The PDK used here is IHP SG13G2 with a modified .lib file: the timing, capacitance and power values were changed, while the .lef, .gds and wire RC files are unchanged. All results below are for the modified .lib, and differ from what the original PDK gives.

[src/rtl/pc_unit.sv]
// ----------------------------------------------------------------------------
// pc_unit : program counter with internal next-PC select and run/halt/err FSM.
//           Optional return-address stack enabled by defining PC_RAS_EN.
// Rev 1.0
// ----------------------------------------------------------------------------
`default_nettype none

module pc_unit #(
  parameter int          ADDR_W    = 32,
  parameter logic [31:0] RESET_VEC = 32'h0000_0000,
  parameter logic [31:0] ERR_VEC   = 32'h0000_0080,
  parameter int          RAS_DEPTH = 4
) (
  input  logic              CLK,
  input  logic              RST_N,
  input  logic              PCWre,
  input  logic [1:0]        PCSrc,
  input  logic [ADDR_W-1:0] branchOffset,
  input  logic [25:0]       jumpTarget,
  input  logic [ADDR_W-1:0] regTarget,
  input  logic              halt,
  input  logic              resume,
  input  logic              errClr,
`ifdef PC_RAS_EN
  input  logic              rasPush,
  input  logic              rasPop,
  output logic              rasEmpty,
  output logic              rasFull,
`endif
  output logic [ADDR_W-1:0] addressOut,
  output logic [ADDR_W-1:0] pcPlus4,
  output logic [1:0]        state,
  output logic              addrErr,
  output logic [ADDR_W-1:0] badAddr
);

  localparam logic [1:0] S_RUN  = 2'b00;
  localparam logic [1:0] S_HALT = 2'b01;
  localparam logic [1:0] S_ERR  = 2'b10;

  localparam logic [ADDR_W-1:0] RESET_W = ADDR_W'(RESET_VEC);
  localparam logic [ADDR_W-1:0] ERR_W   = ADDR_W'(ERR_VEC);

  if (ADDR_W < 32 || RAS_DEPTH < 2 || (RAS_DEPTH & (RAS_DEPTH - 1)) != 0) begin : g_param_chk
    $error("pc_unit: ADDR_W must be >= 32 and RAS_DEPTH a power of 2 >= 2");
  end

  logic [1:0]        state_q, state_d;
  logic [ADDR_W-1:0] pc_q, pc_d;
  logic [ADDR_W-1:0] bad_q, bad_d;
  logic [ADDR_W-1:0] next_pc;
  logic [ADDR_W-1:0] reg_tgt;
  logic              is_run;
  logic              commit;

  assign pcPlus4 = pc_q + ADDR_W'(4);
  // Encoding 11 is unreachable; treat it as RUN so the unit can never lock up.
  assign is_run  = (state_q != S_HALT) && (state_q != S_ERR);
  assign commit  = is_run && !halt && PCWre && (next_pc[1:0] == 2'b00);

  always_comb begin
    next_pc = pcPlus4;
    case (PCSrc)
      2'b01:   next_pc = pcPlus4 + {branchOffset[ADDR_W-3:0], 2'b00};
      2'b10:   next_pc = {pcPlus4[ADDR_W-1:28], jumpTarget, 2'b00};
      2'b11:   next_pc = reg_tgt;
      default: next_pc = pcPlus4;
    endcase
  end

`ifdef PC_RAS_EN
  localparam int PW = $clog2(RAS_DEPTH);

  logic [ADDR_W-1:0] ras_mem [RAS_DEPTH];
  logic [PW-1:0]     sp_q, sp_d;
  logic [PW:0]       cnt_q, cnt_d;
  logic [PW-1:0]     top_idx;
  logic              pop_hit;
  logic              ras_we;
  logic [PW-1:0]     ras_wa;

  assign top_idx  = sp_q - PW'(1);
  assign rasEmpty = (cnt_q == '0);
  assign rasFull  = (cnt_q == (PW+1)'(RAS_DEPTH));
  assign pop_hit  = rasPop && (PCSrc == 2'b11) && !rasEmpty;
  assign reg_tgt  = pop_hit ? ras_mem[top_idx] : regTarget;

  // sp points at the next free slot; when full that slot is the oldest entry.
  always_comb begin
    sp_d   = sp_q;
    cnt_d  = cnt_q;
    ras_we = 1'b0;
    ras_wa = sp_q;
    if (commit) begin
      if (rasPush && pop_hit) begin
        ras_we = 1'b1;
        ras_wa = top_idx;
      end else if (rasPush) begin
        ras_we = 1'b1;
        sp_d   = sp_q + PW'(1);
        cnt_d  = rasFull ? cnt_q : cnt_q + (PW+1)'(1);
      end else if (pop_hit) begin
        sp_d   = top_idx;
        cnt_d  = cnt_q - (PW+1)'(1);
      end
    end
  end

  always_ff @(posedge CLK or negedge RST_N) begin
    if (!RST_N) begin
      sp_q  <= '0;
      cnt_q <= '0;
    end else begin
      sp_q  <= sp_d;
      cnt_q <= cnt_d;
    end
  end

  always_ff @(posedge CLK) begin
    if (ras_we) ras_mem[ras_wa] <= pcPlus4;
  end
`else
  assign reg_tgt = regTarget;
`endif

  always_ff @(posedge CLK or negedge RST_N) begin
    if (!RST_N) begin
      state_q <= S_RUN;
      pc_q    <= RESET_W;
      bad_q   <= '0;
    end else begin
      state_q <= state_d;
      pc_q    <= pc_d;
      bad_q   <= bad_d;
    end
  end

  always_comb begin
    state_d = state_q;
    pc_d    = pc_q;
    bad_d   = bad_q;
    case (state_q)
      S_HALT: if (resume && !halt) state_d = S_RUN;
      S_ERR: begin
        if (errClr) begin
          state_d = S_RUN;
          pc_d    = ERR_W;
        end
      end
      default: begin
        if (halt) begin
          state_d = S_HALT;
        end else if (PCWre && (next_pc[1:0] != 2'b00)) begin
          state_d = S_ERR;
          bad_d   = next_pc;
        end else if (PCWre) begin
          pc_d    = next_pc;
        end
      end
    endcase
  end

  always_comb begin
    addrErr    = (state_q == S_ERR);
    state      = state_q;
    addressOut = pc_q;
    badAddr    = bad_q;
  end

endmodule

`default_nettype wire

[config.mk]
export PLATFORM = ihp-sg13g2
export DESIGN_NAME = pc_unit
export DESIGN_NICKNAME = d
export VERILOG_FILES = /design/src/rtl/pc_unit.sv
export SDC_FILE = /design/constraint.sdc
export NUM_CORES = 1
export LEC_CHECK = 0
export ABC_AREA = 0
export ABC_CLOCK_PERIOD_IN_PS = 3700
export BUFFER_PORTS_ARGS = -buffer_cell sg13g2_buf_2
export CAP_MARGIN = 20
export CORE_MARGIN = 25
export CORE_UTILIZATION = 50
export CTS_CLUSTER_DIAMETER = 40
export CTS_CLUSTER_SIZE = 8
export DETAILED_ROUTE_END_ITERATION = 8
export GPL_TIMING_DRIVEN = 0
export LIB_FILES = /design/modified/sg13g2_stdcell_typ_1p20V_25C.lib
export PLACE_DENSITY = 0.84
export SLEW_MARGIN = 20
export SYNTH_ARGS = -nofsm -noshare
export SYNTH_HDL_FRONTEND = slang
export SYNTH_SLANG_ARGS = --single-unit
[constraint.sdc]
create_clock -name CLK -period 3.7 [get_ports CLK]
set_input_delay 0.74 -clock CLK [delete_from_list [all_inputs] [get_ports CLK]]
set_output_delay 0.74 -clock CLK [all_outputs]
set_load 0.005 [all_outputs]
[ihp-sg13g2_excerpts/config.mk]
# Excerpt of ihp-sg13g2/config.mk
# The design's config.mk overrides what is set with ?=.
export DONT_USE_CELLS += \
sg13g2_lgcp_1 \
sg13g2_sighold \
sg13g2_slgcp_1 \
sg13g2_dfrbp_2
export IO_PLACER_V ?= Metal2
export IO_PLACER_H ?= Metal3
export CORE_MARGIN ?= 17.5
export PLACE_DENSITY ?= 0.65
export MIN_ROUTING_LAYER    ?= Metal2
export MAX_ROUTING_LAYER    ?= Metal5
[ihp-sg13g2_excerpts/tech.lef]
# Excerpt of ihp-sg13g2/lef/sg13g2_tech.lef
LAYER Metal2
  TYPE ROUTING ;
  DIRECTION VERTICAL ;
  PITCH 0.48 ;
  WIDTH 0.20 ;
END Metal2
LAYER Metal3
  TYPE ROUTING ;
  DIRECTION HORIZONTAL ;
  PITCH 0.42 ;
  WIDTH 0.20 ;
END Metal3
LAYER Metal4
  TYPE ROUTING ;
  DIRECTION VERTICAL ;
  PITCH 0.48 ;
  WIDTH 0.20 ;
END Metal4
LAYER Metal5
  TYPE ROUTING ;
  DIRECTION HORIZONTAL ;
  PITCH 0.42 ;
  WIDTH 0.20 ;
END Metal5
# Excerpt of ihp-sg13g2/lef/sg13g2_stdcell.lef
SITE CoreSite
  CLASS CORE ;
  SIZE 0.48 BY 3.78 ;
END CoreSite
[ihp-sg13g2_excerpts/setRC.tcl]
# Excerpt of ihp-sg13g2/setRC.tcl
# Resistance in kohm and capacitance in pF, per um of wire. Final timing uses extracted values instead.
set_layer_rc -layer Metal2 -resistance 2.53519E-03 -capacitance 1.69121E-04
set_layer_rc -layer Metal3 -resistance 1.54329E-03 -capacitance 1.82832E-04
set_layer_rc -layer Metal4 -resistance 6.31424E-04 -capacitance 1.66454E-04
set_layer_rc -layer Metal5 -resistance 6.84051E-04 -capacitance 8.57431E-05
set_wire_rc -signal -resistance 2.07259E-03 -capacitance 1.73072E-04
set_wire_rc -clock -resistance 2.48603E-03 -capacitance 1.44812E-04
[ihp-sg13g2_excerpts/modified/cells.lib]
/* Modified .lib (not the original IHP SG13G2 values) */
/* An excerpt, not the whole library; the values are the modified ones that the flow read. It holds,
   for a selection of cell families, the type with the most instances after synthesis (run 1). It
   also covers part of the worst setup path after synthesis (run 1). Delay tables are given for some
   arcs of that path, cut to the rows and columns near its slews and loads. Of an arc's conditions,
   only those that set its delay on the path are kept. Further tables are examples, with their first
   few index points only. Everything else is left out. */
/* /design/modified/sg13g2_stdcell_typ_1p20V_25C.lib (modified) */
library (sg13g2_stdcell_typ_1p20V_25C) {
  delay_model : table_lookup;
  capacitive_load_unit (1,pf);
  leakage_power_unit : "1pW";
  time_unit : "1ns";
  voltage_unit : "1V";
  input_threshold_pct_fall : 50;
  input_threshold_pct_rise : 50;
  nom_voltage : 1.2;
  output_threshold_pct_fall : 50;
  output_threshold_pct_rise : 50;
  slew_lower_threshold_pct_fall : 20;
  slew_lower_threshold_pct_rise : 20;
  slew_upper_threshold_pct_fall : 80;
  slew_upper_threshold_pct_rise : 80;
  power_lut_template (POWER_7x7ds1) {
    variable_1 : input_transition_time;
    variable_2 : total_output_net_capacitance;
  }
  lu_table_template (TIMING_DELAY_7x7ds1) {
    variable_1 : input_net_transition;
    variable_2 : total_output_net_capacitance;
  }
  power_lut_template (passive_POWER_7x1ds1) {
    variable_1 : input_transition_time;
  }
  cell (sg13g2_a21o_1) {
    area : 12.7008;
    pin (X) {
      direction : "output";
      function : "((A1*A2)+B1)";
      timing () {
        related_pin : "A2";
        timing_sense : positive_unate;
        timing_type : combinational;
        when : "!B1";
        cell_rise (TIMING_DELAY_7x7ds1) {
          index_1 ("0.0186, 0.0966, 0.174");
          index_2 ("0.001, 0.0234, 0.039");
          values ( \
            "0.0448862, 0.0822973, 0.105567", \
            "0.0624928, 0.100129, 0.123397", \
            "0.0753506, 0.113567, 0.136874" \
          );
        }
      }
    }
    pin (A1) {
      direction : "input";
      capacitance : 0.00356003;
    }
    pin (A2) {
      direction : "input";
      capacitance : 0.00367762;
    }
    pin (B1) {
      direction : "input";
      capacitance : 0.00344744;
    }
  }
  cell (sg13g2_a21oi_1) {
    area : 9.072;
    cell_leakage_power : 185.453;
    pin (Y) {
      direction : "output";
      function : "!((A1*A2)+B1)";
    }
    pin (A1) {
      direction : "input";
      capacitance : 0.00394824;
    }
    pin (A2) {
      direction : "input";
      capacitance : 0.00399483;
    }
    pin (B1) {
      direction : "input";
      capacitance : 0.00377056;
    }
  }
  cell (sg13g2_and2_1) {
    area : 9.072;
    cell_leakage_power : 162.38;
    pin (X) {
      direction : "output";
      function : "(A*B)";
    }
    pin (A) {
      direction : "input";
      capacitance : 0.00325448;
    }
    pin (B) {
      direction : "input";
      capacitance : 0.00324623;
    }
  }
  cell (sg13g2_and3_2) {
    area : 12.7008;
    pin (X) {
      direction : "output";
      function : "(A*B*C)";
      timing () {
        related_pin : "B";
        timing_sense : positive_unate;
        timing_type : combinational;
        cell_fall (TIMING_DELAY_7x7ds1) {
          index_1 ("0.0186, 0.0966, 0.174");
          index_2 ("0.001, 0.0468, 0.078");
          values ( \
            "0.0555909, 0.102577, 0.127925", \
            "0.084025, 0.131574, 0.157056", \
            "0.104355, 0.153376, 0.179014" \
          );
        }
      }
    }
    pin (A) {
      direction : "input";
      capacitance : 0.00326971;
    }
    pin (B) {
      direction : "input";
      capacitance : 0.00323067;
    }
    pin (C) {
      direction : "input";
      capacitance : 0.00323564;
    }
  }
  cell (sg13g2_buf_1) {
    area : 7.2576;
    cell_leakage_power : 154.444;
    pin (X) {
      direction : "output";
      function : "A";
      timing () {
        related_pin : "A";
        timing_sense : positive_unate;
        timing_type : combinational;
        cell_fall (TIMING_DELAY_7x7ds1) {
          index_1 ("0.0186, 0.0966");
          index_2 ("0.0234, 0.039");
          values ( \
            "0.0668924, 0.0885199", \
            "0.0881243, 0.109793" \
          );
        }
      }
    }
    pin (A) {
      direction : "input";
      capacitance : 0.00248973;
    }
  }
  cell (sg13g2_dfrbpq_1) {
    area : 48.9888;
    cell_leakage_power : 908.718;
    pin (Q) {
      direction : "output";
      function : "IQ";
      timing () {
        related_pin : "CLK";
        timing_sense : non_unate;
        timing_type : rising_edge;
        cell_rise (TIMING_DELAY_7x7ds1) {
          index_1 ("0.0186, 0.0966");
          index_2 ("0.001, 0.0234, 0.039");
          values ( \
            "0.112545, 0.15952, 0.190708", \
            "0.139596, 0.186985, 0.218256" \
          );
        }
      }
    }
    pin (CLK) {
      direction : "input";
      capacitance : 0.00279738;
      internal_power () {
        rise_power (passive_POWER_7x1ds1) {
          index_1 ("0.0186, 0.0966");
          values ( \
            "0.0118201, 0.0114067" \
          );
        }
      }
    }
    pin (D) {
      direction : "input";
      capacitance : 0.00143382;
    }
    pin (RESET_B) {
      direction : "input";
      capacitance : 0.00513753;
    }
    ff (IQ,IQN) {
      clear : "RESET_B'";
      clocked_on : "CLK";
      next_state : "D";
    }
  }
  cell (sg13g2_inv_1) {
    area : 5.4432;
    cell_leakage_power : 72.4537;
    pin (Y) {
      direction : "output";
      function : "!(A)";
      timing () {
        related_pin : "A";
        timing_sense : negative_unate;
        timing_type : combinational;
        cell_rise (TIMING_DELAY_7x7ds1) {
          index_1 ("0.0186, 0.0966, 0.174");
          index_2 ("0.001, 0.0234, 0.039");
          values ( \
            "0.0146009, 0.0602768, 0.0909773", \
            "0.0282817, 0.0904391, 0.122363", \
            "0.0351161, 0.114331, 0.149978" \
          );
        }
      }
    }
    pin (A) {
      direction : "input";
      capacitance : 0.0026954;
    }
  }
  cell (sg13g2_mux4_1) {
    area : 38.1024;
    cell_leakage_power : 451.026;
    pin (X) {
      direction : "output";
      function : "(A0*(!S0*!S1))+(A1*(S0*!S1))+(A2*(!S0*S1))+(A3*(S0*S1))";
      timing () {
        related_pin : "A3";
        timing_sense : positive_unate;
        timing_type : combinational;
        cell_fall (TIMING_DELAY_7x7ds1) {
          index_1 ("0.0186, 0.0966, 0.174");
          index_2 ("0.001, 0.0234, 0.039");
          values ( \
            "0.151048, 0.22228, 0.257516", \
            "0.177961, 0.249068, 0.284531", \
            "0.199888, 0.271476, 0.30678" \
          );
        }
      }
    }
    pin (A0) {
      direction : "input";
      capacitance : 0.00372842;
    }
    pin (A1) {
      direction : "input";
      capacitance : 0.00369805;
    }
    pin (A2) {
      direction : "input";
      capacitance : 0.00372661;
    }
    pin (A3) {
      direction : "input";
      capacitance : 0.00380937;
    }
    pin (S0) {
      direction : "input";
      capacitance : 0.0110534;
    }
    pin (S1) {
      direction : "input";
      capacitance : 0.00672419;
    }
  }
  cell (sg13g2_nand2_1) {
    area : 7.2576;
    cell_leakage_power : 64.9965;
    pin (Y) {
      direction : "output";
      function : "!(A*B)";
      internal_power () {
        related_pin : "B";
        rise_power (POWER_7x7ds1) {
          index_1 ("0.0186, 0.0966");
          index_2 ("0.001, 0.0234, 0.039");
          values ( \
            "0.00205242, 0.00220766, 0.00218169", \
            "0.00189191, 0.00206443, 0.00206989" \
          );
        }
      }
    }
    pin (A) {
      direction : "input";
      capacitance : 0.00401144;
    }
    pin (B) {
      direction : "input";
      capacitance : 0.00413959;
    }
  }
  cell (sg13g2_nand3_1) {
    area : 9.072;
    pin (Y) {
      direction : "output";
      function : "!(A*B*C)";
      timing () {
        related_pin : "C";
        timing_sense : negative_unate;
        timing_type : combinational;
        cell_fall (TIMING_DELAY_7x7ds1) {
          index_1 ("0.0186, 0.0966, 0.174");
          index_2 ("0.001, 0.0234");
          values ( \
            "0.0508645, 0.171337", \
            "0.0737747, 0.199149", \
            "0.0889012, 0.222663" \
          );
        }
      }
    }
    pin (A) {
      direction : "input";
      capacitance : 0.00400288;
    }
    pin (B) {
      direction : "input";
      capacitance : 0.00418319;
    }
    pin (C) {
      direction : "input";
      capacitance : 0.00414105;
    }
  }
  cell (sg13g2_nor2_1) {
    area : 7.2576;
    cell_leakage_power : 74.6312;
    pin (Y) {
      direction : "output";
      function : "!(A+B)";
      timing () {
        related_pin : "A";
        timing_sense : negative_unate;
        timing_type : combinational;
        cell_rise (TIMING_DELAY_7x7ds1) {
          index_1 ("0.0186, 0.0966");
          index_2 ("0.001, 0.0234, 0.039");
          values ( \
            "0.0218129, 0.0899168, 0.136602", \
            "0.0341175, 0.106101, 0.152943" \
          );
        }
      }
    }
    pin (A) {
      direction : "input";
      capacitance : 0.00419614;
    }
    pin (B) {
      direction : "input";
      capacitance : 0.0040283;
    }
  }
  cell (sg13g2_o21ai_1) {
    area : 9.072;
    cell_leakage_power : 189.96;
    pin (Y) {
      direction : "output";
      function : "!((A1+A2)*B1)";
      timing () {
        related_pin : "A1";
        timing_sense : negative_unate;
        timing_type : combinational;
        cell_rise (TIMING_DELAY_7x7ds1) {
          index_1 ("0.0186, 0.0966");
          index_2 ("0.001, 0.0234");
          values ( \
            "0.0528048, 0.176665", \
            "0.0753252, 0.202265" \
          );
        }
      }
      internal_power () {
        related_pin : "B1";
        rise_power (POWER_7x7ds1) {
          index_1 ("0.0186, 0.0966");
          index_2 ("0.001, 0.0234");
          values ( \
            "0.00165709, 0.00215961", \
            "0.00150703, 0.00192866" \
          );
        }
      }
    }
    pin (A1) {
      direction : "input";
      capacitance : 0.00360756;
    }
    pin (A2) {
      direction : "input";
      capacitance : 0.00357444;
    }
    pin (B1) {
      direction : "input";
      capacitance : 0.0034343;
    }
  }
  cell (sg13g2_or3_1) {
    area : 12.7008;
    cell_leakage_power : 102.415;
    pin (X) {
      direction : "output";
      function : "(A+B+C)";
      timing () {
        related_pin : "A";
        timing_sense : positive_unate;
        timing_type : combinational;
        cell_rise (TIMING_DELAY_7x7ds1) {
          index_1 ("0.0186, 0.0966");
          index_2 ("0.001, 0.0234");
          values ( \
            "0.045835, 0.0938599", \
            "0.0748638, 0.123169" \
          );
        }
      }
    }
    pin (A) {
      direction : "input";
      capacitance : 0.00243858;
    }
    pin (B) {
      direction : "input";
      capacitance : 0.00237597;
    }
    pin (C) {
      direction : "input";
      capacitance : 0.0022589;
    }
  }
  cell (sg13g2_xnor2_1) {
    area : 14.5152;
    cell_leakage_power : 190.872;
    pin (Y) {
      direction : "output";
      function : "!(A^B)";
      timing () {
        related_pin : "A";
        timing_sense : positive_unate;
        timing_type : combinational;
        when : "B";
        cell_fall (TIMING_DELAY_7x7ds1) {
          index_1 ("0.0186, 0.0966");
          index_2 ("0.001, 0.0234, 0.039");
          values ( \
            "0.0719049, 0.169629, 0.234549", \
            "0.107801, 0.205731, 0.270801" \
          );
        }
      }
    }
    pin (A) {
      direction : "input";
      capacitance : 0.00550935;
    }
    pin (B) {
      direction : "input";
      capacitance : 0.00498654;
    }
  }
}
(results with the modified .lib)
After elaboration in Yosys (flattened, before gate mapping)
Index checks and enable logic that the tools add are counted.
{"block": "word_totals", "out_inout_bits": 99, "mem_bits_rw": 0, "inputBits": 98, "romBits": 0, "mem_count": 0, "wordCells": 38, "regBits": 66, "latchBits": 0}
{"block": "classes", "eq_ne": 9, "reduce_logical": 10, "add_sub_neg": 2, "multipliers": 0, "n_bitwise": 3, "div_mod_pow": 0, "shifts": 0, "magnitude_cmp": 0, "muxes": 11}
{"operator": "32-bit 2-to-1 mux", "count": 4}
{"operator": "32-bit one-hot mux with 3 select lines", "count": 1}
{"operator": "32-bit one-hot mux with 2 select lines", "count": 1}
{"operator": "32-bit by 3-bit adder with 32-bit output, second input constant", "count": 1}
{"operator": "32-bit adder", "count": 1}
{"operator": "2-bit 2-to-1 mux", "count": 4}
{"operator": "2-bit == test, second input constant", "count": 3}
{"operator": "2-bit inequality test, second input constant", "count": 3}
{"operator": "3-bit AND reduction", "count": 2}
{"operator": "5-bit AND reduction", "count": 1}
{"operator": "2-bit by 1-bit == test with 1-bit output, second input constant", "count": 2}
{"operator": "2-bit one-hot mux with 2 select lines", "count": 1}
{"operator": "2-bit nonzero test", "count": 2}
{"operator": "4-bit nonzero test", "count": 1}
{"operator": "1-bit NOT", "count": 3}
{"operator": "1-bit logical AND", "count": 2}
{"operator": "2-bit by 1-bit inequality test with 1-bit output, second input constant", "count": 1}
{"operator": "2-bit OR reduction", "count": 1}
{"operator": "1-bit zero test", "count": 1}

Longest topological paths before layout
Gate-level depths: netlist (run 1).
{"block": "logic_depth", "ltp_word": 8, "mapped_depth": 20, "mapped_depth_nobuf": 16}

Worst setup path after synthesis (run 1)
No wires, ideal clock.
{"block": "synth_path", "path_type": "input -> register", "from": "in branchOffset[9]", "to": "reg pc_q[20], in the netlist addressOut[20]", "setup_time_ns": 0.089, "slack_ns": 1.499, "path_stages": 16, "t_arrival_ns": 2.111, "required_ns": 3.611, "path_buffers": 2, "path_cell_list": "buf_1 > nand4_1 > nand3b_1 > nand3_1 > o21ai_1 > nand2_1 > and3_2 > nand2_1 > a21o_1 > o21ai_1 > buf_1 > o21ai_1 > nand4_1 > xnor2_1 > mux4_1 > o21ai_1"}
{"block": "synth_between", "elab_chain_cells": 6}
{"element": "start: declaration", "line": "18", "text": "input logic [ADDR_W-1:0] branchOffset,"}
{"element": "32-bit adder", "line": "64", "text": "2'b01: next_pc = pcPlus4 + {branchOffset[ADDR_W-3:0], 2'b00};"}
{"element": "32-bit one-hot mux with 3 select lines", "line": "63", "text": "case (PCSrc)"}
{"element": "32-bit 2-to-1 mux", "line": "156", "text": "end else if (PCWre) begin"}
{"element": "32-bit 2-to-1 mux", "line": "153", "text": "end else if (PCWre && (next_pc[1:0] != 2'b00)) begin"}
{"element": "32-bit 2-to-1 mux", "line": "151", "text": "if (halt) begin"}
{"element": "32-bit one-hot mux with 2 select lines", "line": "142", "text": "case (state_q)"}
{"element": "end signal: assignment", "line": "133", "text": "pc_q <= pc_d;"}
{"element": "end: declaration", "line": "49", "text": "logic [ADDR_W-1:0] pc_q, pc_d;"}
No other way between the ends. The select of a mux whose other input is x is not followed.
A chain may end at the register's enable or synchronous reset.

Worst setup path after layout (run 1)
{"block": "layout_path", "from": "reg pc_q[2], in the netlist addressOut[2]", "to": "out pcPlus4[31]"}
{"block": "layout_between", "elab_chain_cells": 1}
{"element": "32-bit by 3-bit adder with 32-bit output", "line": "56", "text": "assign pcPlus4 = pc_q + ADDR_W'(4);"}
{"element": "end: declaration", "line": "31", "text": "output logic [ADDR_W-1:0] pcPlus4,"}
No other way between the ends.

The excerpt's cells in the synthesized netlist (run 1)
{"lib_cell": "o21ai_1", "count": 114, "total_area_um2": 1034.2}
{"lib_cell": "nand2_1", "count": 113, "total_area_um2": 820.1}
{"lib_cell": "dfrbpq_1", "count": 66, "total_area_um2": 3233.3}
{"lib_cell": "inv_1", "count": 63, "total_area_um2": 342.9}
{"lib_cell": "a21oi_1", "count": 55, "total_area_um2": 499.0}
{"lib_cell": "xnor2_1", "count": 50, "total_area_um2": 725.8}
{"lib_cell": "nor2_1", "count": 50, "total_area_um2": 362.9}
{"lib_cell": "buf_1", "count": 43, "total_area_um2": 312.1}
{"lib_cell": "nand3_1", "count": 26, "total_area_um2": 235.9}
{"lib_cell": "and2_1", "count": 19, "total_area_um2": 172.4}
{"lib_cell": "mux4_1", "count": 13, "total_area_um2": 495.3}
{"lib_cell": "a21o_1", "count": 13, "total_area_um2": 165.1}
{"lib_cell": "or3_1", "count": 6, "total_area_um2": 76.2}
{"lib_cell": "and3_2", "count": 1, "total_area_um2": 12.7}
{"lib_cell": "other types (21)", "count": 195, "total_area_um2": 2445.1}
{"lib_cell": "all cells", "count": 827, "total_area_um2": 10932.9}

Worst setup path after synthesis (run 1), arc by arc
No wires, ideal clock.
{"block": "synth_path_start", "path_type": "input -> register", "input_arrival_ns": 0.7400}
{"lib_cell": "buf_1", "arc": "A->X", "edges": "rise->rise", "in_slew_ns": 0.0000, "output_load_pF": 0.0322, "cell_delay_ns": 0.0818}
{"lib_cell": "nand4_1", "arc": "B->Y", "edges": "rise->fall", "in_slew_ns": 0.0864, "output_load_pF": 0.0121, "cell_delay_ns": 0.1641}
{"lib_cell": "nand3b_1", "arc": "B->Y", "edges": "fall->rise", "in_slew_ns": 0.1513, "output_load_pF": 0.0043, "cell_delay_ns": 0.0726}
{"lib_cell": "nand3_1", "arc": "C->Y", "edges": "rise->fall", "in_slew_ns": 0.0546, "output_load_pF": 0.0034, "cell_delay_ns": 0.0745}
{"lib_cell": "o21ai_1", "arc": "A2->Y", "edges": "fall->rise", "in_slew_ns": 0.0502, "output_load_pF": 0.0082, "cell_delay_ns": 0.0962}
{"lib_cell": "nand2_1", "arc": "B->Y", "edges": "rise->fall", "in_slew_ns": 0.0942, "output_load_pF": 0.0032, "cell_delay_ns": 0.0615}
{"lib_cell": "and3_2", "arc": "B->X", "edges": "fall->fall", "in_slew_ns": 0.0423, "output_load_pF": 0.0121, "cell_delay_ns": 0.0756}
{"lib_cell": "nand2_1", "arc": "B->Y", "edges": "fall->rise", "in_slew_ns": 0.0258, "output_load_pF": 0.0125, "cell_delay_ns": 0.0556}
{"lib_cell": "a21o_1", "arc": "A2->X", "edges": "rise->rise", "in_slew_ns": 0.0611, "output_load_pF": 0.0035, "cell_delay_ns": 0.0587}
{"lib_cell": "o21ai_1", "arc": "B1->Y", "edges": "rise->fall", "in_slew_ns": 0.0166, "output_load_pF": 0.0025, "cell_delay_ns": 0.0286}
{"lib_cell": "buf_1", "arc": "A->X", "edges": "fall->fall", "in_slew_ns": 0.0318, "output_load_pF": 0.0243, "cell_delay_ns": 0.0717}
{"lib_cell": "o21ai_1", "arc": "A2->Y", "edges": "fall->rise", "in_slew_ns": 0.0512, "output_load_pF": 0.0040, "cell_delay_ns": 0.0731}
{"lib_cell": "nand4_1", "arc": "A->Y", "edges": "rise->fall", "in_slew_ns": 0.0638, "output_load_pF": 0.0055, "cell_delay_ns": 0.0969}
{"lib_cell": "xnor2_1", "arc": "A->Y", "edges": "fall->fall", "in_slew_ns": 0.0917, "output_load_pF": 0.0038, "cell_delay_ns": 0.1176}
{"lib_cell": "mux4_1", "arc": "A3->X", "edges": "fall->fall", "in_slew_ns": 0.0492, "output_load_pF": 0.0069, "cell_delay_ns": 0.1803}
{"lib_cell": "o21ai_1", "arc": "A1->Y", "edges": "fall->rise", "in_slew_ns": 0.0445, "output_load_pF": 0.0014, "cell_delay_ns": 0.0626}
{"block": "synth_capture", "t_arrival_ns": 2.1114, "required_ns": 3.6105, "slack_ns": 1.4991}

(results with the modified .lib)
==> impl_metrics.py, run 1 <==
metrics = {
    "timing": {
        "hold_violations": 0,
        "setup_tns_ps": 0,
        "worstMarginPinSlew_ps": 367,
        "rsz0062_at_grt": "no",
        "fanout_violations": 1,
        "max_slew_margin_pct": 85.4,
        "max_freq_mhz": 352,
        "final-setup-viol-count": 0,
        "period_needed_ps": 2840,
        "final.setup_skew_ps": 4.50,
        "maxSlewViolCount": 0,
        "finalCritPeriodShare_pct": 76.7,
    },
    "critical_path": {
        "crit_arrival_ps": 2100,
        "reg2reg_to": "badAddr[30]",
        "r2r_start": "addressOut[2]",
        "cp_common_cell": "buf_1",
        "reg2reg_depth": 20,
        "required_ps": 2960,
        "reg2reg_slack_ps": 960,
        "start_kind": "flop",
        "crit_path_end_kind": "output port",
        "cp_cell_sequence": "buf_8 > buf_1 > and3_1 > buf_8 > buf_1 > and4_2 > buf_8 > buf_1 > nand3_1 > inv_1 > and2_1 > buf_1 > nand4_1 > nor2_1 > xor2_1 > buf_2",
        "cp_top_family": "simple AND/OR/NAND/NOR gates",
        "path_class": "flop to output port",
        "path_buf_inv": 9,
        "worstPathMaxFanout": 8,
        "crit_cells": 16,
        "crit_path_start": "addressOut[2]",
        "critPathSlowestCell": "xor2_1",
        "max_stage_delay_ps": 250,
    },
    "clock_tree": {
        "clockBufferDepth": 2,
        "clk_latency_ps": 180,
        "clock-root-buffer": "buf_8",
        "cts_post_setup_buffers_inserted": 0,
        "cts_max_level": 4,
        "cts.repair.resized": 0,
        "cts_hold_buf": 0,
        "cts_tree": "done",
        "cts.sinks": 66,
        "cts_buffers": 17,
        "path_clk_slew_ps": 20,
    },
    "global_route": {
        "grt_pass1_vias": 6722,
        "antenna_found_initial": 0,
        "grt_max_degree": 17,
        "grt_use_total_pct": 12.0,
        "grt_pass1_wl_mm": 51.9,
        "overflow": 0,
    },
    "outcome": {
        "violations": "fanout limit",
        "status": "complete, but fails checks",
    },
    "logic_synthesis": {
        "synth.ff_latch_count": 66,
        "netlist_instances": 827,
        "syn_avg_cell_area_um2": 13.2,
        "yosysSeqAreaShare_pct": 29.6,
        "synth_nets": 925,
        "ys_warn_count": 1,
        "ys_types": 35,
        "syn-cell-area_um2": 10900,
    },
    "route": {
        "routed_wl_mm": 35.7,
        "ant_nets": 0,
        "drcViolationCount": 0,
        "viasPerCell": 6.44,
        "routed-via-count": 7042,
        "wl_per_cell_um": 32.7,
        "firstDrtPassIters": 5,
        "drt_iter0_markers": 653,
    },
    "worst_hold_path": {
        "hp-class": "flop to flop",
        "hold-path-endpoint": "badAddr[30]",
        "worst_hold_startpoint": "badAddr[30]",
        "whs_path_depth": 2,
    },
    "final_layout": {
        "multi_input_area_um2": 6550,
        "drive_above_1_share_pct": 23.0,
        "final_common_cell": "buf_2",
        "regArea_um2": 3230,
        "final_cell_mix": "209 x buf_2, 114 x o21ai_1, 113 x nand2_1",
        "n_fill_cell": 1121,
        "final_util_pct": 65.4,
        "area_growth_pct": 26.7,
        "antenna_cells": 0,
        "final_cells": 1093,
        "final_nets": 1179,
    },
    "power_and_ir_drop": {
        "p_leak_nw": 807,
        "powerDensity_nw_per_um2": 345,
        "vdd_drop_max_mv": 7.47,
    },
    "die": {
        "die_area_um2": 39200,
        "row_count": 38,
        "taps": 0,
        "die_h_um": 198,
        "die_w_um": 198,
        "start_util_pct": 51.7,
        "core_area_um2": 21200,
        "ios": 197,
    },
    "place": {
        "dp_hpwl_mm": 29.4,
        "port_buffers": 184,
        "dp.cells": 1062,
        "gp_congestion": 0.568,
    },
    "run": {
        "drv_cap": 0,
    },
}
## final cells by class
class / count / share of cell area [%]
inverters: 64 / 2.53
repair buffers: 235 / 14.7
flip-flops and latches: 66 / 23.3
multi-input cells: 625 / 47.3
clock buffers: 31 / 6.33
plain buffers: 72 / 5.78
## per-layer routing
layer / global-route usage (%) / vias to the layer above / wire length [um]
Metal1: - / 3432 / -
Metal2: 29.3 / 3235 / 16900
Metal3: 19.1 / 366 / 15800
Metal4: 0.847 / 9 / 2830
Metal5: 0 / - / 103
## Yosys cell counts
cell type	number	area [um^2]
and3_1	5	63.5
nor4_2	2	43.5
nor3_1	18	163
nor4_1	7	76.2
or3_1	6	76.2
mux2_1	9	163
nor2_1	50	363
buf_1	43	312
and4_2	2	32.7
or4_1	4	58.1
and3_2	1	12.7
and2_1	19	172
nand3b_1	6	76.2
nor2b_1	8	72.6
buf_8	14	330
nand2_1	113	820
nand3_1	26	236
a22oi_1	18	195
inv_2	1	7.26
nand4_1	21	229
and4_1	6	87.1
nand2b_1	24	218
a21o_1	13	165
inv_1	63	343
a221oi_1	14	203
a21oi_1	55	499
xor2_1	14	203
o21ai_1	114	1030
buf_4	4	58.1
or2_2	1	10.9
or2_1	6	54.4
buf_2	11	99.8
xnor2_1	50	726
dfrbpq_1	66	3230
mux4_1	13	495
## state kept, by name (all words and copies together) (netlist names)
register / flops
addressOut: 32
badAddr: 32
state: 2
## cells by family after synthesis
group                  share of synthesized area [%]
multiplexers                                    6.02
flip-flops                                      29.6
XOR/XNOR                                        8.50
buffers and inverters                           10.5
AND/OR/NAND/NOR                                 26.2
AO/OA/AOI/OAI                                   19.2
## report_power, final
group	switching (mW)	internal, mW	total, mW
combinational	1.16	0.952	2.11
sequential	0.139	1.46	1.59
clock	0.295	0.770	1.07
## stage by stage
step | total power [mW] | hold slack [ps] | area (um^2) | worst slack, ps
2_1_floorplan | 2.92 | 181 | 10900 | 1500
3_3_place_gp | 3.58 | 186 | 12600 | 1130
3_5_place_dp | 3.68 | 187 | 13000 | 1070
4_1_cts | 4.77 | 195 | 13800 | 866
5_1_grt | 5.01 | 202 | 13800 | 672
6_report | 4.77 | 196 | 13800 | 861
## tightest hold or removal path: cells and delay by family, from the launching register on
| kind | cells | cell delay (ps) |
|---|---|---|
| AO/OA/AOI/OAI | 2 | 50 |
| flip-flops | 1 | 130 |
## worst max-delay path by stage
stage                                 to  slack, ps
final                        pcPlus4[31]        860
after global routing         pcPlus4[31]        670
after CTS                    pcPlus4[31]        870
after detailed placement     badAddr[30]       1070
after global placement    addressOut[30]       1130
after floorplan           addressOut[20]       1500
(Power assumes the default switching activity.)
==> run 2: changes to the inputs <==
==> config.mk (replaced) <==
export PLATFORM = ihp-sg13g2
export DESIGN_NAME = pc_unit
export DESIGN_NICKNAME = d
export VERILOG_FILES = /design/src/rtl/pc_unit.sv
export SDC_FILE = /design/constraint.sdc
export NUM_CORES = 1
export LEC_CHECK = 0
export ABC_AREA = 1
export ABC_CLOCK_PERIOD_IN_PS = 2600
export BUFFER_PORTS_ARGS = -buffer_cell sg13g2_buf_2
export CAP_MARGIN = 20
export CORE_MARGIN = 25
export CORE_UTILIZATION = 48
export CTS_CLUSTER_DIAMETER = 40
export CTS_CLUSTER_SIZE = 8
export DETAILED_ROUTE_END_ITERATION = 8
export GPL_TIMING_DRIVEN = 0
export LIB_FILES = /design/modified/sg13g2_stdcell_typ_1p20V_25C.lib
export PLACE_DENSITY = 0.87
export SLEW_MARGIN = 20
export SYNTH_ARGS = -nofsm -noshare
export SYNTH_HDL_FRONTEND = slang
export SYNTH_SLANG_ARGS = --single-unit
==> constraint.sdc (replaced) <==
create_clock -name CLK -period 2.6 [get_ports CLK]
set_input_delay 0.52 -clock CLK [delete_from_list [all_inputs] [get_ports CLK]]
set_output_delay 0.52 -clock CLK [all_outputs]
set_load 0.005 [all_outputs]
(results with the modified .lib)
==> run 2 against run 1 <==
Against the previous run:
- the flow still finishes with violations (fanout limit)
- critical path depth increased by 23
- synthesized cell count increased by 0.24%
- total power increased by 39%
- sequential share of layout area increased by 2.2 points
- clock power increased by 42%
- cell count increased by 4.1%
- clock skew decreased by 0.53 ps
- die area decreased by 8.0%
- combinational power increased by 27%
- worst hold slack about the same
- setup slack got worse by 800 ps
- non-clock buffer count decreased by 4
==> impl_metrics.py, run 2 <==
metrics = {
    "timing": {
        "final.setup_skew_ps": 3.97,
        "timing.hold.ws_ps": 195,
        "finalCritPeriodShare_pct": 97.8,
        "rsz0062_at_grt": "yes",
        "worstMarginPinSlew_ps": 298,
        "final-setup-viol-count": 0,
        "max_slew_margin_pct": 88.1,
        "period_needed_ps": 2540,
        "max_freq_mhz": 393,
        "hold_violations": 0,
        "maxSlewViolCount": 0,
        "fanout_violations": 1,
        "setup_ws_ps": 57.4,
    },
    "clock_tree": {
        "path_clk_slew_ps": 20,
        "cts_tree": "done",
        "cts_max_level": 4,
        "clk_latency_ps": 180,
        "clock-root-buffer": "buf_8",
        "clockBufferDepth": 2,
        "cts_hold_buf": 0,
        "cts_buffers": 17,
        "cts.sinks": 66,
    },
    "critical_path": {
        "worstPathMaxFanout": 4,
        "critPathSlowestCell": "dfrbpq_2",
        "crit_arrival_ps": 2020,
        "path_buf_inv": 16,
        "max_stage_delay_ps": 150,
        "reg2reg_slack_ps": 180,
        "cp_common_cell": "inv_2",
        "cp_top_family": "simple AND/OR/NAND/NOR gates",
        "path_class": "flop to output port",
        "required_ps": 2080,
        "start_kind": "flop",
        "crit_path_end_kind": "output port",
    },
    "final_layout": {
        "final_cells": 1138,
        "area_growth_pct": 35.0,
        "antenna_cells": 0,
        "final_common_cell": "nor2_1",
        "final_cell_mix": "243 x nor2_1, 209 x buf_2, 191 x inv_1",
        "drive_above_1_share_pct": 25.4,
        "final_nets": 1224,
    },
    "outcome": {
        "status": "complete, but fails checks",
        "violations": "fanout limit",
    },
    "place": {
        "port_buffers": 193,
        "dp_slack_ps": -123,
        "dp.cells": 1054,
        "dp_hpwl_mm": 24.2,
        "gp_congestion": 0.561,
    },
    "global_route": {
        "grt_pass1_wl_mm": 43.9,
        "antenna_found_initial": 0,
        "grt_max_degree": 17,
        "grt_use_total_pct": 10.8,
        "grt_pass1_vias": 6139,
        "overflow": 0,
    },
    "route": {
        "routed-via-count": 6407,
        "drt_iter0_markers": 477,
        "firstDrtPassIters": 4,
        "wl_per_cell_um": 26.5,
        "routed_wl_mm": 30.2,
        "viasPerCell": 5.63,
        "ant_nets": 0,
        "drcViolationCount": 0,
    },
    "logic_synthesis": {
        "netlist_instances": 829,
        "ys.flop_type": "dfrbpq_1",
        "ys_warn_count": 1,
        "synth_nets": 927,
        "yosysSeqAreaShare_pct": 34.5,
        "yosysTopAreaCell": "dfrbpq_1",
        "netlist.area_leader.share_pct": 34.5,
        "yosys-top-cells-count": "245 x nor2_1, 192 x inv_1, 66 x dfrbpq_1",
        "ys_types": 25,
        "synth.ff_latch_count": 66,
        "syn_avg_cell_area_um2": 11.3,
        "yosysMostFrequentCell": "nor2_1",
        "synth_area_leaders": "dfrbpq_1 34%, nor2_1 19%, inv_1 11%, a21oi_1 6.1%, a22oi_1 5.8%",
        "syn-cell-area_um2": 9380,
    },
    "power_and_ir_drop": {
        "intPower_mw": 4.47,
        "powerDensity_nw_per_um2": 523,
        "p_leak_nw": 684,
        "power_frac_clock_pct": 23.0,
        "combPwrFrac_pct": 40.5,
        "seqPwrFrac_pct": 36.5,
        "switchingPower_mw": 2.15,
        "vdd_drop_max_mv": 9.70,
        "switching_share_pct": 32.5,
    },
    "die": {
        "die_area_um2": 36000,
        "core_area_um2": 18900,
        "ios": 197,
        "row_count": 36,
        "taps": 0,
        "start_util_pct": 49.5,
        "die_w_um": 190,
        "die_h_um": 190,
    },
    "run": {
        "drv_cap": 0,
    },
    "worst_hold_path": {
        "hp-class": "flop to flop",
    },
}
run 2: changes by cell type after synthesis, sizes merged, moves of 26 or more:
cell | previous run | this run
a22oi | 18 | 50
xnor2 | 50 | 1
buf | 72 | 25
nand2 | 113 | 7
nor3 | 18 | 60
nand3 | 26 | 0
nor2b | 8 | 49
nor2 | 50 | 258
o21ai | 114 | 3
inv | 64 | 206
run 2: path summary, 6_finish.rpt:
path / start / endpoint / cells past startpoint
max reg2reg: addressOut[2] / addressOut[31] / 52
max: addressOut[2] / pcPlus4[30] / 39
min reg2reg: badAddr[22] / badAddr[22] / 2
min: badAddr[22] / badAddr[22] / 2
max in group asynchronous: RST_N / addressOut[0] / 4
min in group asynchronous: RST_N / badAddr[21] / 2
run 2: tightest hold or removal path: cells and delay by family (launching register included):
family	cells	cell delay (ps)
compound gates	1	10
flops	1	130
simple gates	1	30
run 2: metrics by stage:
step	util (%)	cell area (um^2)	total power [mW]	TNS (ps)
finish	66.9	12700	6.62	0
global route	66.9	12700	6.99	-237
CTS	65.1	12300	6.56	0
detailed placement	60.0	11400	5.01	-207
global placement	58.8	11100	4.90	-20.7
floorplan	-	9380	3.99	0
run 2: cells by family after synthesis:
group                     share of synthesized area [%]
buffers and inverters                              14.7
AOI/OAI and AO/OA                                  16.3
xor gates and xnor gates                          0.309
DFF                                                34.5
and+or+nand+nor                                    34.2
run 2: power by group through the flow:
| stage | Sequential [mW] | Clock, mW | Combinational (mW) |
|---|---|---|---|
| finish | 2.42 | 1.52 | 2.68 |
| global route | 2.46 | 1.57 | 2.96 |
| CTS | 2.42 | 1.53 | 2.61 |
| detailed placement | 2.41 | 0 | 2.60 |
| global placement | 2.40 | 0 | 2.50 |
| floorplan | 2.38 | 0 | 1.62 |
run 2: cell type report:
type | instances | area (um^2)
fillers | 1020 | 6270
inverters | 206 | 1160
flip-flops and latches | 66 | 3240
multi-input cells | 532 | 4780
clock buffers | 31 | 876
plain buffers | 25 | 220
repair buffers | 278 | 2390
run 2: repair_timing:
item                       in CTS  in global routing
setup endpoints to repair       5                  5
pin swaps                       6                 15
setup buffers                  12                 41
resized for setup               3                  7
run 2: metal layers:
layer   wire [um]  GRT usage, %
Metal4       1980         0.935
Metal5          3             0
Metal3      12500          16.5
Metal2      15700          27.3
==> run 3: changes to the inputs <==
--- a/config.mk
+++ b/config.mk
@@ -5,18 +5,18 @@
 export SDC_FILE = /design/constraint.sdc
 export NUM_CORES = 1
 export LEC_CHECK = 0
-export ABC_AREA = 1
+export ABC_AREA = 0
 export ABC_CLOCK_PERIOD_IN_PS = 2600
 export BUFFER_PORTS_ARGS = -buffer_cell sg13g2_buf_2
 export CAP_MARGIN = 20
 export CORE_MARGIN = 25
-export CORE_UTILIZATION = 48
+export CORE_UTILIZATION = 50
 export CTS_CLUSTER_DIAMETER = 40
 export CTS_CLUSTER_SIZE = 8
 export DETAILED_ROUTE_END_ITERATION = 8
 export GPL_TIMING_DRIVEN = 0
 export LIB_FILES = /design/modified/sg13g2_stdcell_typ_1p20V_25C.lib
-export PLACE_DENSITY = 0.87
+export PLACE_DENSITY = 0.88
 export SLEW_MARGIN = 20
 export SYNTH_ARGS = -nofsm -noshare
 export SYNTH_HDL_FRONTEND = slang
(results with the modified .lib)
==> run 3 against run 2 <==
Against the previous run:
- the run still ends with fanout limit unresolved
- routed wire length rose by 20%
- first-iteration DRC count rose by 63%
- combinational power rose by 15%
- non-clock buffer count rose by 25
- clock skew rose by 8.7 ps
- clock power barely moved
- highest routed layer unchanged
==> impl_metrics.py, run 3 (synthesized netlist as in run 1, its figures left out) <==
metrics = {
    "outcome": {
        "status": "complete, but fails checks",
        "violations": "fanout limit",
    },
    "global_route": {
        "grt_use_total_pct": 11.9,
        "overflow": 0,
        "grt_pass1_vias": 6712,
        "antenna_found_initial": 0,
        "grt_max_degree": 17,
        "grt_pass1_wl_mm": 51.5,
    },
    "die": {
        "core_area_um2": 21200,
        "start_util_pct": 51.7,
        "taps": 0,
        "die_h_um": 198,
        "row_count": 38,
        "ios": 197,
        "die_area_um2": 39200,
        "die_w_um": 198,
    },
    "place": {
        "dp.cells": 1062,
        "dp_slack_ps": 3.29,
        "place_area_um2": 13000,
        "dp_hpwl_mm": 29.3,
        "port_buffers": 184,
        "gp_congestion": 0.572,
    },
    "run": {
        "drv_cap": 0,
    },
    "power_and_ir_drop": {
        "combPwrFrac_pct": 44.6,
        "power_mw": 6.87,
        "switchingPower_mw": 2.30,
        "seqPwrFrac_pct": 33.2,
        "vdd_drop_max_mv": 14.0,
        "powerDensity_nw_per_um2": 491,
        "power_frac_clock_pct": 22.2,
        "intPower_mw": 4.57,
        "p_leak_nw": 802,
        "switching_share_pct": 33.5,
    },
    "critical_path": {
        "path_buf_inv": 9,
        "reg2reg_depth": 24,
        "r2r_start": "addressOut[2]",
        "worstPathMaxFanout": 8,
        "crit_path_start": "addressOut[2]",
        "cp_top_family": "simple AND/OR/NAND/NOR gates",
        "cp_cell_sequence": "buf_8 > buf_1 > and3_1 > buf_8 > buf_1 > and4_2 > buf_8 > buf_1 > nand3_1 > xor2_1 > buf_2 > a22oi_1 > a221oi_1 > a21oi_1 > nand2b_1 > nand2_1 > o21ai_1 > buf_1 > nor4_2 > buf_1 > xnor2_1 > o21ai_1 > a22oi_1 > o21ai_1",
        "crit_cells": 24,
        "max_stage_delay_ps": 190,
        "required_ps": 2680,
        "cp_common_cell": "buf_1",
        "start_kind": "flop",
        "critPathSlowestCell": "and4_2",
        "crit_path_end_kind": "flop",
        "crit_arrival_ps": 2590,
        "path_class": "flop to flop",
    },
    "clock_tree": {
        "clock-root-buffer": "buf_8",
        "cts_hold_buf": 0,
        "cts.repair.resized": 0,
        "cts.sinks": 66,
        "cts_max_level": 4,
        "cts_tree": "done",
        "cts_buffers": 17,
        "path_clk_slew_ps": 20,
        "clockBufferDepth": 2,
        "clk_latency_ps": 180,
    },
    "route": {
        "routed-via-count": 7268,
        "drcViolationCount": 0,
        "routed_wl_mm": 36.2,
        "drt_iter0_markers": 776,
        "ant_nets": 0,
        "wl_per_cell_um": 32.5,
        "firstDrtPassIters": 5,
        "viasPerCell": 6.52,
    },
    "final_layout": {
        "final_cell_mix": "213 x buf_2, 114 x o21ai_1, 113 x nand2_1",
        "final_common_cell": "buf_2",
        "final_nets": 1200,
        "final_cells": 1114,
        "drive_above_1_share_pct": 22.9,
        "area_growth_pct": 28.1,
        "final_util_pct": 66.2,
        "finalInstanceArea_um2": 14000,
        "antenna_cells": 0,
    },
    "timing": {
        "final-setup-viol-count": 0,
        "max_freq_mhz": 399,
        "worstMarginPinSlew_ps": 350,
        "max_slew_margin_pct": 86.0,
        "hold_violations": 0,
        "final.setup_skew_ps": 12.7,
        "period_needed_ps": 2510,
        "setup_tns_ps": 0,
        "finalCritPeriodShare_pct": 96.4,
        "maxSlewViolCount": 0,
        "fanout_violations": 1,
        "setup_ws_ps": 92.3,
        "timing.hold.ws_ps": 198,
    },
    "worst_hold_path": {
        "hp-class": "flop to flop",
        "whs_path_depth": 2,
        "worst_hold_startpoint": "badAddr[30]",
    },
}
==> run 3: changes by cell type in the layout (fill, tap and decap cells not counted), sizes merged, moves of 21 or more <==
cell | before | now
a22oi | 50 | 18
buf | 334 | 359
inv | 206 | 64
nand2 | 7 | 113
nand2b | 3 | 24
nand3 | 0 | 26
nand4 | 0 | 21
nor2 | 258 | 50
nor2b | 49 | 8
nor3 | 60 | 18
o21ai | 3 | 114
xnor2 | 1 | 50
==> run 3: area by class of cell <==
type                            instances  area [um^2]
Sequential cell                        66         3230
Fill cell                            1097         7160
Inverter                               64          350
Clock buffer                           31          876
Buffer                                 72          800
Timing Repair Buffer                  256         2200
Multi-Input combinational cell        625         6550
==> run 3: final timing paths <==
path	end	slack, ps
worst max-delay path	addressOut[29]	90
worst min-delay path	badAddr[30]	200
worst max register to register	addressOut[29]	90
worst min register to register	badAddr[30]	200
max in group asynchronous	state[1]	1550
min in group asynchronous	badAddr[9]	690
==> run 3: timing repair <==
action,4_1_cts,5_1_grt
gates cloned,0,0
pin swaps,1,8
setup buffers,2,19
endpoints found under the setup margin,4,14
==> run 3: routing by layer <==
layer	track usage, %	wire, um
Metal2	28.1	16700
Metal3	19.8	16600
Metal5	0	78
Metal4	0.813	2860
==> run 3: worst register-to-register path: cells and delay by family (launching register included) <==
| kind | cells | stage delay [ps] |
|---|---|---|
| AND/OR/NAND/NOR | 6 | 760 |
| XOR/XNOR | 2 | 240 |
| buffers and inverters | 9 | 740 |
| flip-flops | 1 | 140 |
| AO/OA/AOI/OAI | 7 | 540 |
==> run 3: power groups by stage <==
stage	combinational [mW]	sequential, mW	clock (mW)
2_1_floorplan	1.90	2.25	0
3_3_place_gp	2.83	2.26	0
3_5_place_dp	2.95	2.28	0
4_1_cts	2.98	2.28	1.54
5_1_grt	3.31	2.31	1.58
6_report	3.07	2.28	1.53
